`src/rtl/dct_mcu_sched_pkg.sv`:
```
// Shared types for the DCT MCU scheduler: component tags, FSM states
// and the per-slot component order for 4:2:0 and 4:4:4 MCUs.
package dct_sched_pkg;

  typedef enum logic [1:0] {
    COMP_Y  = 2'd0,
    COMP_CB = 2'd1,
    COMP_CR = 2'd2
  } comp_e;

  typedef enum logic [1:0] {
    IDLE  = 2'd0,
    ARB   = 2'd1,
    ROWS  = 2'd2,
    DRAIN = 2'd3
  } state_e;

  localparam comp_e MCU_SEQ_420 [6] = '{
    COMP_Y, COMP_Y, COMP_Y, COMP_Y, COMP_CB, COMP_CR
  };

  localparam comp_e MCU_SEQ_444 [3] = '{
    COMP_Y, COMP_CB, COMP_CR
  };

  function automatic comp_e slot_comp(
    input logic       is420,
    input logic [2:0] slot
  );
    if (is420)
      return (slot < 3'd6) ? MCU_SEQ_420[slot] : COMP_Y;
    return (slot < 3'd3) ? MCU_SEQ_444[slot[1:0]] : COMP_Y;
  endfunction

endpackage

```
`src/rtl/dct_tag_fifo.sv`:
```
// Component-tag FIFO between DCT input and zigzag output.
// A pop frees a slot for a push in the same cycle when full.
module dct_tag_fifo
  import dct_sched_pkg::*;
#(
  parameter int DEPTH = 4
) (
  input  logic  clk,
  input  logic  resetn,
  input  logic  push,
  input  logic  pop,
  input  comp_e din,
  output logic  full,
  output logic  empty,
  output comp_e head
);

  localparam int AW = $clog2(DEPTH);

  comp_e         mem [DEPTH];
  logic [AW-1:0] rd_ptr;
  logic [AW-1:0] wr_ptr;
  logic [AW:0]   cnt;
  logic          do_push;
  logic          do_pop;

  assign empty   = (cnt == '0);
  assign full    = (cnt == (AW+1)'(DEPTH));
  assign do_pop  = pop && !empty;
  assign do_push = push && (!full || do_pop);
  assign head    = empty ? COMP_Y : mem[rd_ptr];

  always_ff @(posedge clk) begin
    if (!resetn) begin
      rd_ptr <= '0;
      wr_ptr <= '0;
      cnt    <= '0;
    end else begin
      if (do_push)
        wr_ptr <= wr_ptr + 1'b1;
      if (do_pop)
        rd_ptr <= rd_ptr + 1'b1;
      cnt <= cnt + {{AW{1'b0}}, do_push}
                 - {{AW{1'b0}}, do_pop};
    end
  end

  always_ff @(posedge clk) begin
    if (do_push)
      mem[wr_ptr] <= din;
  end

  // Popping an empty FIFO is an upstream protocol error
  assert property (@(posedge clk) disable iff (!resetn)
    !(pop && empty));

endmodule

```
`src/rtl/dct_mcu_sched.sv`:
```
// MCU-order block scheduler feeding one shared 2-D DCT from Y/Cb/Cr.
// Define DCT_SCHED_PERF_EN to add saturating stall counters.
module dct_mcu_sched
  import dct_sched_pkg::*;
#(
  parameter int DW        = 8,
  parameter int QW        = 15,
  parameter int TAG_DEPTH = 4,
  parameter int MCUW      = 16
) (
  input  logic                    clk,
  input  logic                    resetn,
  input  logic                    frame_start,
  input  logic                    cfg_420,
  input  logic [MCUW-1:0]         cfg_num_mcu,
  input  logic [2:0][7:0][DW-1:0] src_data,
  input  logic [2:0]              src_valid,
  output logic [2:0]              src_hold,
  output logic [7:0][DW-1:0]      di,
  output logic                    di_valid,
  input  logic                    di_hold,
  output logic [2:0]              di_cnt,
  input  logic                    q_valid,
  input  logic                    q_hold,
  input  logic [4:0]              q_cnt,
  output logic [1:0]              q_comp,
`ifdef DCT_SCHED_PERF_EN
  output logic [31:0]             perf_src_stall,
  output logic [31:0]             perf_dct_stall,
`endif
  output logic                    busy,
  output logic                    frame_done
);

  if (TAG_DEPTH < 2 || (TAG_DEPTH & (TAG_DEPTH - 1)) != 0
      || QW < 1 || DW < 1) begin : g_bad_param
    $error("dct_mcu_sched: unsupported parameters");
  end

  state_e          state;
  logic [2:0]      slot;
  logic            is420;
  logic [MCUW-1:0] num_mcu;
  logic [MCUW-1:0] mcu_cnt;
  comp_e           grant;
  comp_e           tag_head;
  logic            in_rows;
  logic            xfer;
  logic            q_pop;
  logic            tag_push;
  logic            tag_full;
  logic            tag_empty;
  logic            last_slot;
  logic            last_mcu;

  assign grant     = slot_comp(is420, slot);
  assign in_rows   = (state == ROWS);
  assign xfer      = di_valid && !di_hold;
  assign q_pop     = q_valid && !q_hold && (q_cnt == 5'd31);
  assign tag_push  = (state == ARB) && (!tag_full || q_pop);
  assign last_slot = (slot == (is420 ? 3'd5 : 3'd2));
  assign last_mcu  = (mcu_cnt == num_mcu - MCUW'(1));
  assign busy       = (state != IDLE);
  assign frame_done = (state == DRAIN) && tag_empty;
  assign q_comp     = tag_head;

  // Zero-latency row mux: only the granted source sees DCT backpressure
  always_comb begin
    di       = '0;
    di_valid = 1'b0;
    src_hold = 3'b111;
    if (in_rows) begin
      di              = src_data[grant];
      di_valid        = src_valid[grant];
      src_hold[grant] = di_hold;
    end
  end

  always_ff @(posedge clk) begin
    if (!resetn) begin
      state   <= IDLE;
      slot    <= '0;
      is420   <= 1'b0;
      num_mcu <= '0;
      mcu_cnt <= '0;
      di_cnt  <= '0;
    end else begin
      unique case (state)
        IDLE: begin
          if (frame_start) begin
            is420   <= cfg_420;
            num_mcu <= cfg_num_mcu;
            slot    <= '0;
            mcu_cnt <= '0;
            di_cnt  <= '0;
            state   <= (cfg_num_mcu != '0) ? ARB : DRAIN;
          end
        end
        ARB: begin
          if (tag_push)
            state <= ROWS;
        end
        ROWS: begin
          if (xfer) begin
            di_cnt <= di_cnt + 3'd1;
            if (di_cnt == 3'd7) begin
              if (last_slot) begin
                slot    <= '0;
                mcu_cnt <= mcu_cnt + MCUW'(1);
                state   <= last_mcu ? DRAIN : ARB;
              end else begin
                slot  <= slot + 3'd1;
                state <= ARB;
              end
            end
          end
        end
        DRAIN: begin
          if (tag_empty)
            state <= IDLE;
        end
        default: state <= IDLE;
      endcase
    end
  end

`ifdef DCT_SCHED_PERF_EN
  always_ff @(posedge clk) begin
    if (!resetn || frame_start) begin
      perf_src_stall <= '0;
      perf_dct_stall <= '0;
    end else begin
      if (in_rows && !src_valid[grant]
          && perf_src_stall != '1)
        perf_src_stall <= perf_src_stall + 32'd1;
      if (di_valid && di_hold
          && perf_dct_stall != '1)
        perf_dct_stall <= perf_dct_stall + 32'd1;
    end
  end
`endif

  dct_tag_fifo #(
    .DEPTH (TAG_DEPTH)
  ) u_tag_fifo (
    .clk    (clk),
    .resetn (resetn),
    .push   (tag_push),
    .pop    (q_pop),
    .din    (grant),
    .full   (tag_full),
    .empty  (tag_empty),
    .head   (tag_head)
  );

endmodule

```
`config.mk`:
```
export PLATFORM = asap7
export DESIGN_NAME = dct_mcu_sched
export DESIGN_NICKNAME = d
export VERILOG_FILES = /design/src/rtl/dct_mcu_sched_pkg.sv /design/src/rtl/dct_tag_fifo.sv /design/src/rtl/dct_mcu_sched.sv
export SDC_FILE = /design/constraint.sdc
export NUM_CORES = 1
export LEC_CHECK = 0
export ABC_AREA = 1
export BUFFER_PORTS_ARGS = -buffer_cell BUFx2_ASAP7_75t_R
export CAP_MARGIN = 20
export CORE_MARGIN = 1.2
export CORE_UTILIZATION = 54
export CORNER = BC
export CTS_BUF_LIST = BUFx4_ASAP7_75t_R BUFx8_ASAP7_75t_R BUFx16f_ASAP7_75t_R
export DETAILED_ROUTE_END_ITERATION = 7
export HOLD_SLACK_MARGIN = 12.0
export PLACE_DENSITY = 0.89
export REMOVE_ABC_BUFFERS = 1
export SYNTH_ARGS = -nofsm -noshare
export SYNTH_HDL_FRONTEND = slang
export SYNTH_SLANG_ARGS = --single-unit
export TNS_END_PERCENT = 5
```
`constraint.sdc`:
```
# times in ps, capacitances in fF
create_clock -name clk -period 627 [get_ports clk]
set_input_delay 31.35 -clock clk [delete_from_list [all_inputs] [get_ports clk]]
set_output_delay 31.35 -clock clk [all_outputs]
set_load 1 [all_outputs]
```
==> results of run 1 <==
-- kinds of logic after synthesis --
group           Yosys count  synth area share, %
simple gates            269                 30.6
fa+ha+maj                 1                0.238
compound gates          317                 37.3
buf+inv                 118                 8.03
flops                    58                 19.7
xor+xnor                 22                 4.11
-- sequential cells by signal, indices dropped and copies added (netlist names), named ones only --
name / cells
is420: 1
mcu_cnt: 16
u_tag_fifo.cnt: 3
u_tag_fifo.mem: 8
slot: 3
num_mcu: 16
state: 2
u_tag_fifo.wr_ptr: 2
di_cnt: 3
u_tag_fifo.rd_ptr: 2
-- metal layers --
metal  vias to the layer above  wire, um
M7                           -         0
M6                           0         0
M5                           0       227
M4                         167       366
M3                         616      1130
M2                        4052       851
M1                        3213         -
-- cell usage after synthesis, drive strengths merged --
cell type and n:
NOR2 60, OA21 167, AO21 91, NOR3 9, AND2 77, XOR2 19
OR2 4, AOI221 1, XNOR2 3, FA 1, OR5 1, AOI211 1
AOI21 39, OA211 1, OAI21 17, BUF 46, INV 72, NAND2 77
NAND3 13, AND3 21, OR4 4, AND4 3, DFFHQN 58
-- worst min-delay path, cell delays in order --
cell and delay [ps]:
BUFx2 10, BUFx2 13, OA211x2 21
-- worst min path at each step --
stage                   start          end  slack [ps]
2_1_floorplan          resetn     state[0]          30
3_3_place_gp      num_mcu[15]  num_mcu[15]          38
3_5_place_dp      num_mcu[15]  num_mcu[15]          38
4_1_cts        cfg_num_mcu[5]   num_mcu[5]          12
5_1_grt        cfg_num_mcu[1]   num_mcu[1]          15
6_report       cfg_num_mcu[1]   num_mcu[1]          18
-- layout make-up --
type	instances	area, um2	share of cell area (%)
multi-input cells	609	62.1	56.0
flip-flops and latches	58	16.9	15.3
well taps	92	2.68	2.42
clock buffers	11	1.27	1.14
repair buffers	332	24.2	21.9
clock inverters	5	0.335	0.303
inverters	72	3.31	2.99
-- through the flow --
step / power [W] / instance area [um2] / util, % / hold slack, ps
global route: 0.00109 / 111 / 71.2 / 15.0
CTS: 0.00105 / 111 / 71.2 / 12.2
finish: 0.00106 / 111 / 71.2 / 17.9
detailed placement: 0.000944 / 107 / 68.7 / 38.0
global placement: 0.000938 / 107 / 68.7 / 38.0
floorplan: 0.000849 / 82.2 / - / 30.1
-- power by group through the flow --
stage	clock, W	combinational (W)	sequential (W)
floorplan	0	0.000627	0.000222
global placement	0	0.000713	0.000225
detailed placement	0	0.000719	0.000226
CTS	0.000106	0.000724	0.000221
global route	0.000110	0.000761	0.000223
finish	0.000106	0.000734	0.000221
==> reports/summary.md, run 1 <==
• Die Wd: 15.0 um
• first-pass GRT wire length: 3890 um
• global routing's busiest layer: M2
• fin nets: 1306
• delay of the slowest cell on the worst path: 57 ps
• Final Hold Viols: 0
• area enclosed by the die boundary: 225 um2
• part of the power in combinational logic: 69.2%
• number of instances in the synthesized netlist: 785
• hold_buf cts: 31
• number of port buffers: 297
• sequential fraction of design power: 20.8%
• Clock transition at path regs: 15 ps
• Clk Tree Root Cell: BUFx4
• Setup WS pre-CTS: 197 ps
• number of global-route vias before repair: 7562
• total gr overflow: 0
• Reg2Reg Launch Point: slot[1]
• number of levels in the clock H-tree: 3
• final critical-path share of the clock period: 67.8%
• Max Cap Viol: 0
• number of buffers between clock root and the deepest sink: 2
• measured slew at the worst slew-check pin: 212 ps
• Slowest-stage cell, CP: NAND2x2
• number of synthesized register bits: 58
• worst reg2reg path depth: 12
• total inserted antenna cells: 0
• WP buf/inv: 3
• worst-case register-to-register setup slack: 202 ps
• Final min period: 425 ps
• DR DRC count: 0
• category of cells accounting for the largest share of critical-path delay: simple AND/OR/NAND/NOR gates
• via total after detailed routing: 8048
• pin count of the biggest net entering global routing: 77
• FP Rows: 46
• share of total power in the clock network: 10.0%
• Setup TNS: 0 ps
• CP max FO: 72
• HPWL after detailed placement: 2070 um
• overall die height: 15.0 um
• later-pin clock latency in the skew report: 46 ps
• number of warnings reported in the yosys synthesis log: 1
• number of distinct library cells after synthesis: 31
• Resize count post-CTS: 0
• final-report max-slew violation count: 0
• Core Area: 156 um2
• top post-synthesis cells by area: OA21x2 20%, DFFHQNx1 20%, AO21x1 9.3%
• Area Overhead vs Synth: 29.1%
• Final WS setup: 202 ps
• path length in cells of the critical path: 12
• filler instances: 808
• cell accounting for the most synthesized area: OA21x2
• Final Instance Count excl. Fillers: 1179
• power density of the placed cells: 9570 mW/mm2
• count of nets left with antenna violations after detail routing: 0
• count of cells along the worst hold path: 3
• Synth Area per Inst: 0.109 um2
• CP Class: register to register
• commonest non-fill, non-tap cell in the layout: BUFx2
• length of the first detailed-routing pass in iterations: 4
• cell-by-cell listing of the critical path: INVx2 -> NOR2x1 -> NAND2x2 -> AND2x4 -> INVx4 -> AND2x4 -> OAI21x1 -> AOI21x1 -> NAND2x2 -> INVx5 -> NAND2x1 -> AOI21x1
• TritonCTS clock tree: built
• Worst Setup Start Kind: register
• number of setup buffers added after CTS: 0
• Critical Path AT: 464 ps
• vias per cell: 6.83
• M2 usage in global routing: 28.1%
• Setup crit end kind: register
• RSZ-0062 raised after global routing: no
• M4 capacity usage during global routing: 4.92%
• path category of the worst min-delay check: input pin to register
• placer's final routability congestion estimate: 0.622
• worst slew margin relative to its limit: 33.7%
• most frequent cells in the layout: 329 x BUFx2, 167 x OA21x2, 91 x AO21x1
• setup-violating endpoint count in the final report: 0
• launching instance or port of the critical path: slot[1]
• GRT M3 Usage: 25.3%
• TritonCTS Sinks: 58
• run status: finished clean
• terminus of the critical flop-to-flop path: mcu_cnt[10]
• Leak Pwr: 77.3 nW
• switching power: 0.000445 W
• post-synthesis sequential area ratio: 19.7%
• skew final: 2.99 ps
• synthesized area: 85.8 um2
• I/O pin count: 298
• CP required: 666 ps
• Internal Power: 0.000615 W
• Iter 0 DRT Violations: 160
• maximum clock frequency: 2350 MHz
• initial cell density of the core: 55.2%
• Global Route Usage Sum: 13.5%
• total CTS buffers: 9
• fraction of final layout cells with drive strength greater than 1: 59.0%
• Post-Route WL: 2580 um
• placed instance count: 1131
• share of the synthesized area in the top cell type: 19.9%
• Sw Ratio: 42.0%
• Worst IR Drop VDD: 3.29 mV
• capture point of the critical path: mcu_cnt[10]
• average wire length per cell after detail routing: 2.18 um
Note: power is estimated with default switching activity, not from simulation.
==> inputs of run 2 (changes only) <==
CORE_UTILIZATION = 50   (was 54)
PLACE_DENSITY = 0.83   (was 0.89)
clock period = 440 ps   (was 627 ps; I/O delays follow)
==> run 2 against run 1 <==
Cell count increased by 0.51%. Critical path depth unchanged. Clock skew decreased by 0.63 ps. Worst hold slack got worse by 4.0 ps. Sequential power increased by 42%. Sequential share of layout area decreased by 0.054 points. Design area increased by 0.36%. Global-route usage decreased by 0.76 points. Maximum frequency increased by 22%. Power increased by 42%. Count of clock-buffer cells in the layout unchanged. Sequential cell count unchanged. Critical path type unchanged. Critical endpoint is now mcu_cnt[1]. Largest cell class unchanged.
==> reports/summary.md, run 2 (synthesized netlist as in run 1, its figures left out) <==
• worst hold path startpoint: cfg_num_mcu[15], was cfg_num_mcu[1]
• part of the power in combinational logic: 69.2%, about the same
• TritonCTS clock tree: built, unchanged
• Area Overhead vs Synth: 29.6%, was 29.1%
• DR DRC count: 0, unchanged
• Global Route Usage Sum: 12.7%, was 13.5%
• Clk Tree Root Cell: BUFx4, unchanged
• fraction of final layout cells with drive strength greater than 1: 59.1%, was 59.0%
• initial cell density of the core: 52.0%, was 55.2%
• switching power: 0.000631 W, was 0.000445 W
• Setup crit end kind: register, unchanged
• first-pass GRT wire length: 3940 um, was 3890 um
• pin count of the biggest net entering global routing: 76, was 77
• final-report max-slew violation count: 0, unchanged
• most frequent cells in the layout: 330 x BUFx2, 167 x OA21x2, 91 x AO21x1, was 329 x BUFx2, 167 x OA21x2, 91 x AO21x1
• worst hold slack across all endpoints: 13.9 ps, was 17.9 ps
• Internal Power: 0.000878 W, was 0.000615 W
• RSZ-0062 raised after global routing: no, unchanged
• terminus of the critical flop-to-flop path: mcu_cnt[1], was mcu_cnt[10]
• sequential fraction of design power: 20.8%, about the same
• Sw Ratio: 41.8%, was 42.0%
• placer's final routability congestion estimate: 0.607, was 0.622
• via total after detailed routing: 8111, was 8048
• total inserted antenna cells: 0, unchanged
• number of port buffers: 297, unchanged
• CP max FO: 72, unchanged
• Post-Route WL: 2570 um, was 2580 um
• Setup TNS: 0 ps, unchanged
• CP Class: register to register, unchanged
• Final Cell Area: 111 um2, about the same
• number of levels in the clock H-tree: 3, unchanged
• fin nets: 1310, was 1306
• path category of the worst min-delay check: input pin to register, unchanged
• count of nets left with antenna violations after detail routing: 0, unchanged
• area enclosed by the die boundary: 240 um2, was 225 um2
• overall die height: 15.5 um, was 15.0 um
• number of global-route vias before repair: 7510, was 7562
• vias per cell: 6.84, was 6.83
• share of total power in the clock network: 10.0%, about the same
• Leak Pwr: 77.7 nW, was 77.3 nW
• total CTS buffers: 9, unchanged
• Max Cap Viol: 0, unchanged
• later-pin clock latency in the skew report: 45 ps, was 46 ps
• number of buffers between clock root and the deepest sink: 2, unchanged
• CP required: 483 ps, was 666 ps
• HPWL after detailed placement: 2070 um, about the same
• sink of the worst hold path: num_mcu[15], was num_mcu[1]
• FP Rows: 47, was 46
• worst reg2reg path depth: 12, unchanged
• final critical-path share of the clock period: 79.4%, was 67.8%
• I/O pin count: 298, unchanged
• Core Area: 165 um2, was 156 um2
• run status: finished clean, unchanged
• Critical Path AT: 392 ps, was 464 ps
• Final min period: 349 ps, was 425 ps
• measured slew at the worst slew-check pin: 194 ps, was 212 ps
• post-place instance area: 107 um2, about the same
• Iter 0 DRT Violations: 137, was 160
• count of cells along the worst hold path: 5, was 3
• filler instances: 910, was 808
• power density of the placed cells: 13600 mW/mm2, was 9570 mW/mm2
• Die Wd: 15.5 um, was 15.0 um
• Final Hold Viols: 0, unchanged
• Reg2Reg Launch Point: slot[0], was slot[1]
• Worst IR Drop VDD: 4.30 mV, was 3.29 mV
• commonest non-fill, non-tap cell in the layout: BUFx2, unchanged
• average wire length per cell after detail routing: 2.17 um, was 2.18 um
• length of the first detailed-routing pass in iterations: 4, unchanged
• setup-violating endpoint count in the final report: 0, unchanged
• Largest regs: mcu_cnt (16), num_mcu (16), u_tag_fifo.mem (8), unchanged
• Clock transition at path regs: 15 ps, about the same
• Worst Setup Start Kind: register, unchanged
• Resize count post-CTS: 0, unchanged
• worst-case register-to-register setup slack: 91 ps, was 202 ps
• total gr overflow: 0, unchanged
• TritonCTS Sinks: 58, unchanged
• maximum clock frequency: 2860 MHz, was 2350 MHz
• worst slew margin relative to its limit: 39.4%, was 33.7%
• skew final: 2.36 ps, was 2.99 ps
==> run 2: cell types whose count changed in the layout (fill, tap and decap cells not counted), sizes merged <==
cell | previous run | this run
BUF | 343 | 347
==> run 2: how the worst max path moves through the flow <==
stage | startpoint | slack (ps) | to
floorplan | slot[0] | -17 | di[0]
global route | slot[0] | 75 | mcu_cnt[2]
CTS | slot[0] | 91 | mcu_cnt[10]
detailed placement | slot[1] | 86 | mcu_cnt[10]
global placement | slot[1] | 91 | mcu_cnt[10]
finish | slot[0] | 91 | mcu_cnt[1]
==> run 2: final cells by class <==
type                    count  area, um2  area share (%)
well taps                  94       2.74            2.46
flip-flops and latches     58       16.9            15.2
clock inverters             5      0.335           0.301
inverters                  72       3.31            2.98
clock buffers              11       1.27            1.14
multi-input cells         609       62.1            55.8
repair buffers            336       24.6            22.1
==> run 2: metrics by stage <==
stage	util [%]	total power [W]	std cells	setup WS, ps
after floorplan	-	0.00121	739	-17.4
after global placement	64.9	0.00134	1136	90.7
after detailed placement	64.9	0.00135	1136	86.0
after CTS	67.4	0.00150	1185	91.2
after global routing	67.4	0.00156	1185	74.6
final	67.4	0.00151	1185	90.5
==> run 2: worst max-delay path, stage by stage (launching register included) <==
cell and delay [ps]:
DFFHQNx1 53, INVx2 18, NOR2x2 12, NAND2x2 15, AND2x4 17, INVx4 26, AND2x4 32, OAI21x1 18
AOI21x1 25, NAND2x2 50, INVx5 33, NAND2x1 18, AOI21x1 8
==> run 2: repair_timing <==
item | CTS | global route
setup buffers | 0 | 0
endpoints found under the hold margin | 17 | 0
hold buffers | 33 | 0
==> run 2: per-layer routing <==
metal	wire length (um)	GRT usage (%)	up-vias	part of all wire [%]
M3	1080	22.4	602	42
M4	360	5.24	163	14
M1	-	-	3221	-
M2	902	27.7	4125	35
M7	0	0	-	0
M5	228	7.22	0	8.9
M6	0	0	0	0
==> run 2: power groups by stage <==
stage | clock network (W) | logic [W] | registers (W)
after floorplan | 0 | 0.000893 | 0.000317
after global placement | 0 | 0.00102 | 0.000321
after detailed placement | 0 | 0.00102 | 0.000322
after CTS | 0.000152 | 0.00103 | 0.000315
after global routing | 0.000158 | 0.00109 | 0.000318
final | 0.000151 | 0.00104 | 0.000314
==> inputs of run 3 (changes only) <==
CORE_UTILIZATION = 45   (was 50)
PLACE_DENSITY = 0.79   (was 0.83)
clock period = 318 ps   (was 440 ps; I/O delays follow)
==> run 3 against run 2 <==
Utilization shrank 6.0 points. Die area is 9.3% higher. Critical path depth decreased by 6. Via count is 1.0% higher. Clock skew grew 1.1 ps. Register-to-register slack lost 59 ps. Clock power up 69%. Global-route usage decreased by 0.74 points. Largest cell class unchanged. Worst setup slack worse by 71 ps. Count of clock-buffer cells in the layout increased by 2. Wire length up 3.8%.
==> reports/summary.md, run 3 (synthesized netlist as in run 1, its figures left out) <==
• later-pin clock latency in the skew report: 47 ps, was 45 ps
• fin nets: 1332, was 1310
• Global Route Usage Sum: 12.0%, was 12.7%
• CP required: 302 ps, was 483 ps
• Clk Tree Root Cell: BUFx4, unchanged
• worst slew margin relative to its limit: 46.1%, was 39.4%
• pin count of the biggest net entering global routing: 74, was 76
• Iter 0 DRT Violations: 124, was 137
• CP max FO: 73, was 72
• cell-by-cell listing of the critical path: INVx2 -> NOR2x2 -> BUFx3 -> OA21x2 -> OA21x2 -> BUFx2, was INVx2 -> NOR2x2 -> NAND2x2 -> AND2x4 -> INVx4 -> AND2x4 -> OAI21x1 -> AOI21x1 -> NAND2x2 -> INVx5 -> NAND2x1 -> AOI21x1
• filler instances: 998, was 910
• setup-violating endpoint count in the final report: 0, unchanged
• delay of the slowest cell on the worst path: 54 ps, was 53 ps
• area enclosed by the die boundary: 263 um2, was 240 um2
• cell mode on critical path: OA21x2
• Slowest-stage cell, CP: DFFHQNx1, unchanged
• post-place instance area: 108 um2, was 107 um2
• Final Hold Viols: 0, unchanged
• skew final: 3.51 ps, was 2.36 ps
• length of the first detailed-routing pass in iterations: 4, unchanged
• CP Class: register to primary output, was register to register
• core utilization of the finished layout: 61.4%, was 67.4%
• number of setup buffers added after CTS: 0, unchanged
• count of nets left with antenna violations after detail routing: 0, unchanged
• total CTS buffers: 9, unchanged
• maximum clock frequency: 3350 MHz
• final-report max-slew violation count: 0, unchanged
• count of cells along the worst hold path: 4, was 5
• Final WS setup: 19.6 ps, was 90.5 ps
• worst-case register-to-register setup slack: 31 ps, was 91 ps
• worst reg2reg path depth: 12, unchanged
• overall die height: 16.2 um, was 15.5 um
• average wire length per cell after detail routing: 2.20 um, was 2.17 um
• vias per cell: 6.76, was 6.84
• total gr overflow: 0, unchanged
• number of global-route vias before repair: 7570, was 7510
• fraction of final layout cells with drive strength greater than 1: 60.2%, was 59.1%
• total inserted antenna cells: 0, unchanged
• Die Wd: 16.2 um, was 15.5 um
• Setup WS pre-CTS: 26.5 ps, was 86.0 ps
• sink of the worst hold path: num_mcu[1], was num_mcu[15]
• run status: finished clean, unchanged
• I/O pin count: 298, unchanged
• Final min period: 298 ps
• initial cell density of the core: 46.4%, was 52.0%
• Worst Setup Start Kind: register, unchanged
• Max Cap Viol: 0, unchanged
• Reg2Reg Launch Point: slot[1], was slot[0]
• number of levels in the clock H-tree: 3, unchanged
• Worst IR Drop VDD: 8.39 mV, was 4.30 mV
• Critical Path AT: 283 ps, was 392 ps
• terminus of the critical flop-to-flop path: mcu_cnt[1], unchanged
• RSZ-0062 raised after global routing: no, unchanged
• number of buffers between clock root and the deepest sink: 2, unchanged
• Area Overhead vs Synth: 32.4%, was 29.6%
• most frequent cells in the layout: 347 x BUFx2, 167 x OA21x2, 91 x AO21x1, was 330 x BUFx2, 167 x OA21x2, 91 x AO21x1
• number of port buffers: 297, unchanged
• Final Cell Area: 114 um2, was 111 um2
• FP Rows: 50, was 47
• final critical-path share of the clock period: 93.8%
• worst hold path startpoint: cfg_num_mcu[1], was cfg_num_mcu[15]
• Setup crit end kind: primary output, was register
• Largest regs: mcu_cnt (16), num_mcu (16), u_tag_fifo.mem (8), unchanged
• TritonCTS clock tree: built, unchanged
• via total after detailed routing: 8195, was 8111
• first-pass GRT wire length: 4010 um, was 3940 um
• Core Area: 185 um2, was 165 um2
• placer's final routability congestion estimate: 0.588, was 0.607
• path category of the worst min-delay check: input pin to register, unchanged
• Setup TNS: 0 ps, unchanged
• measured slew at the worst slew-check pin: 173 ps, was 194 ps
• HPWL after detailed placement: 2140 um, was 2070 um
• Clock transition at path regs: 15 ps, about the same
• Post-Route WL: 2670 um, was 2570 um
• DR DRC count: 0, unchanged
• commonest non-fill, non-tap cell in the layout: BUFx2, unchanged
• TritonCTS Sinks: 58, unchanged
• Leak Pwr: 79.7 nW, was 77.7 nW
• power density of the placed cells: 19000 mW/mm2, was 13600 mW/mm2
==> run 3: layout make-up <==
class | count | area [um2] | share of cell area, %
Multi-Input combinational cell | 609 | 62.1 | 54.6
Sequential cell | 58 | 17.0 | 14.9
Tap cell | 100 | 2.92 | 2.57
Inverter | 72 | 3.31 | 2.91
Clock inverter | 3 | 0.175 | 0.154
Timing Repair Buffer | 358 | 26.4 | 23.2
Clock buffer | 13 | 1.84 | 1.62
==> run 3: stage by stage <==
| step | power, W | std cells | hold slack (ps) |
|---|---|---|---|
| 6_report | 0.00216 | 1213 | 14.9 |
| 4_1_cts | 0.00215 | 1213 | 13.4 |
| 2_1_floorplan | 0.00167 | 739 | 14.7 |
| 5_1_grt | 0.00223 | 1213 | 13.8 |
| 3_5_place_dp | 0.00187 | 1147 | 33.9 |
| 3_3_place_gp | 0.00187 | 1147 | 33.8 |
==> run 3: per-layer routing <==
metal | wire length, um | global-route usage [%] | part of all wire [%]
M7 | 0 | 0 | 0
M6 | 0 | 0 | 0
M5 | 188 | 5.23 | 7.0
M4 | 410 | 5.09 | 15
M3 | 1210 | 23.1 | 45
M2 | 862 | 25.1 | 32
==> run 3: report_power, final <==
part           switching [W]  leakage, nW  internal, W
clock network       0.000108         1.66     0.000148
registers          0.0000651         9.48     0.000371
logic               0.000716         68.6     0.000750
==> run 3: worst max path at each step <==
stage,startpoint,to,slack (ps),cells after the start
2_1_floorplan,slot[0],di[0],-133,7
3_3_place_gp,slot[1],mcu_cnt[10],33,12
3_5_place_dp,slot[0],mcu_cnt[10],26,12
4_1_cts,slot[0],di[30],15,8
5_1_grt,state[0],di[30],9,6
6_report,state[0],di[30],20,6
==> run 3: timing repair <==
item	in CTS	in global routing
gates resized for setup	0	5
hold buffers	50	0
endpoints found under the setup margin	0	38
hold endpoints to repair	23	0
==> run 3: critical path, delay by kind of cell (launching register included) <==
kind / cells / cell delay (ps)
flops: 1 / 54
compound gates: 2 / 46
buf+inv: 3 / 83
simple gates: 1 / 16
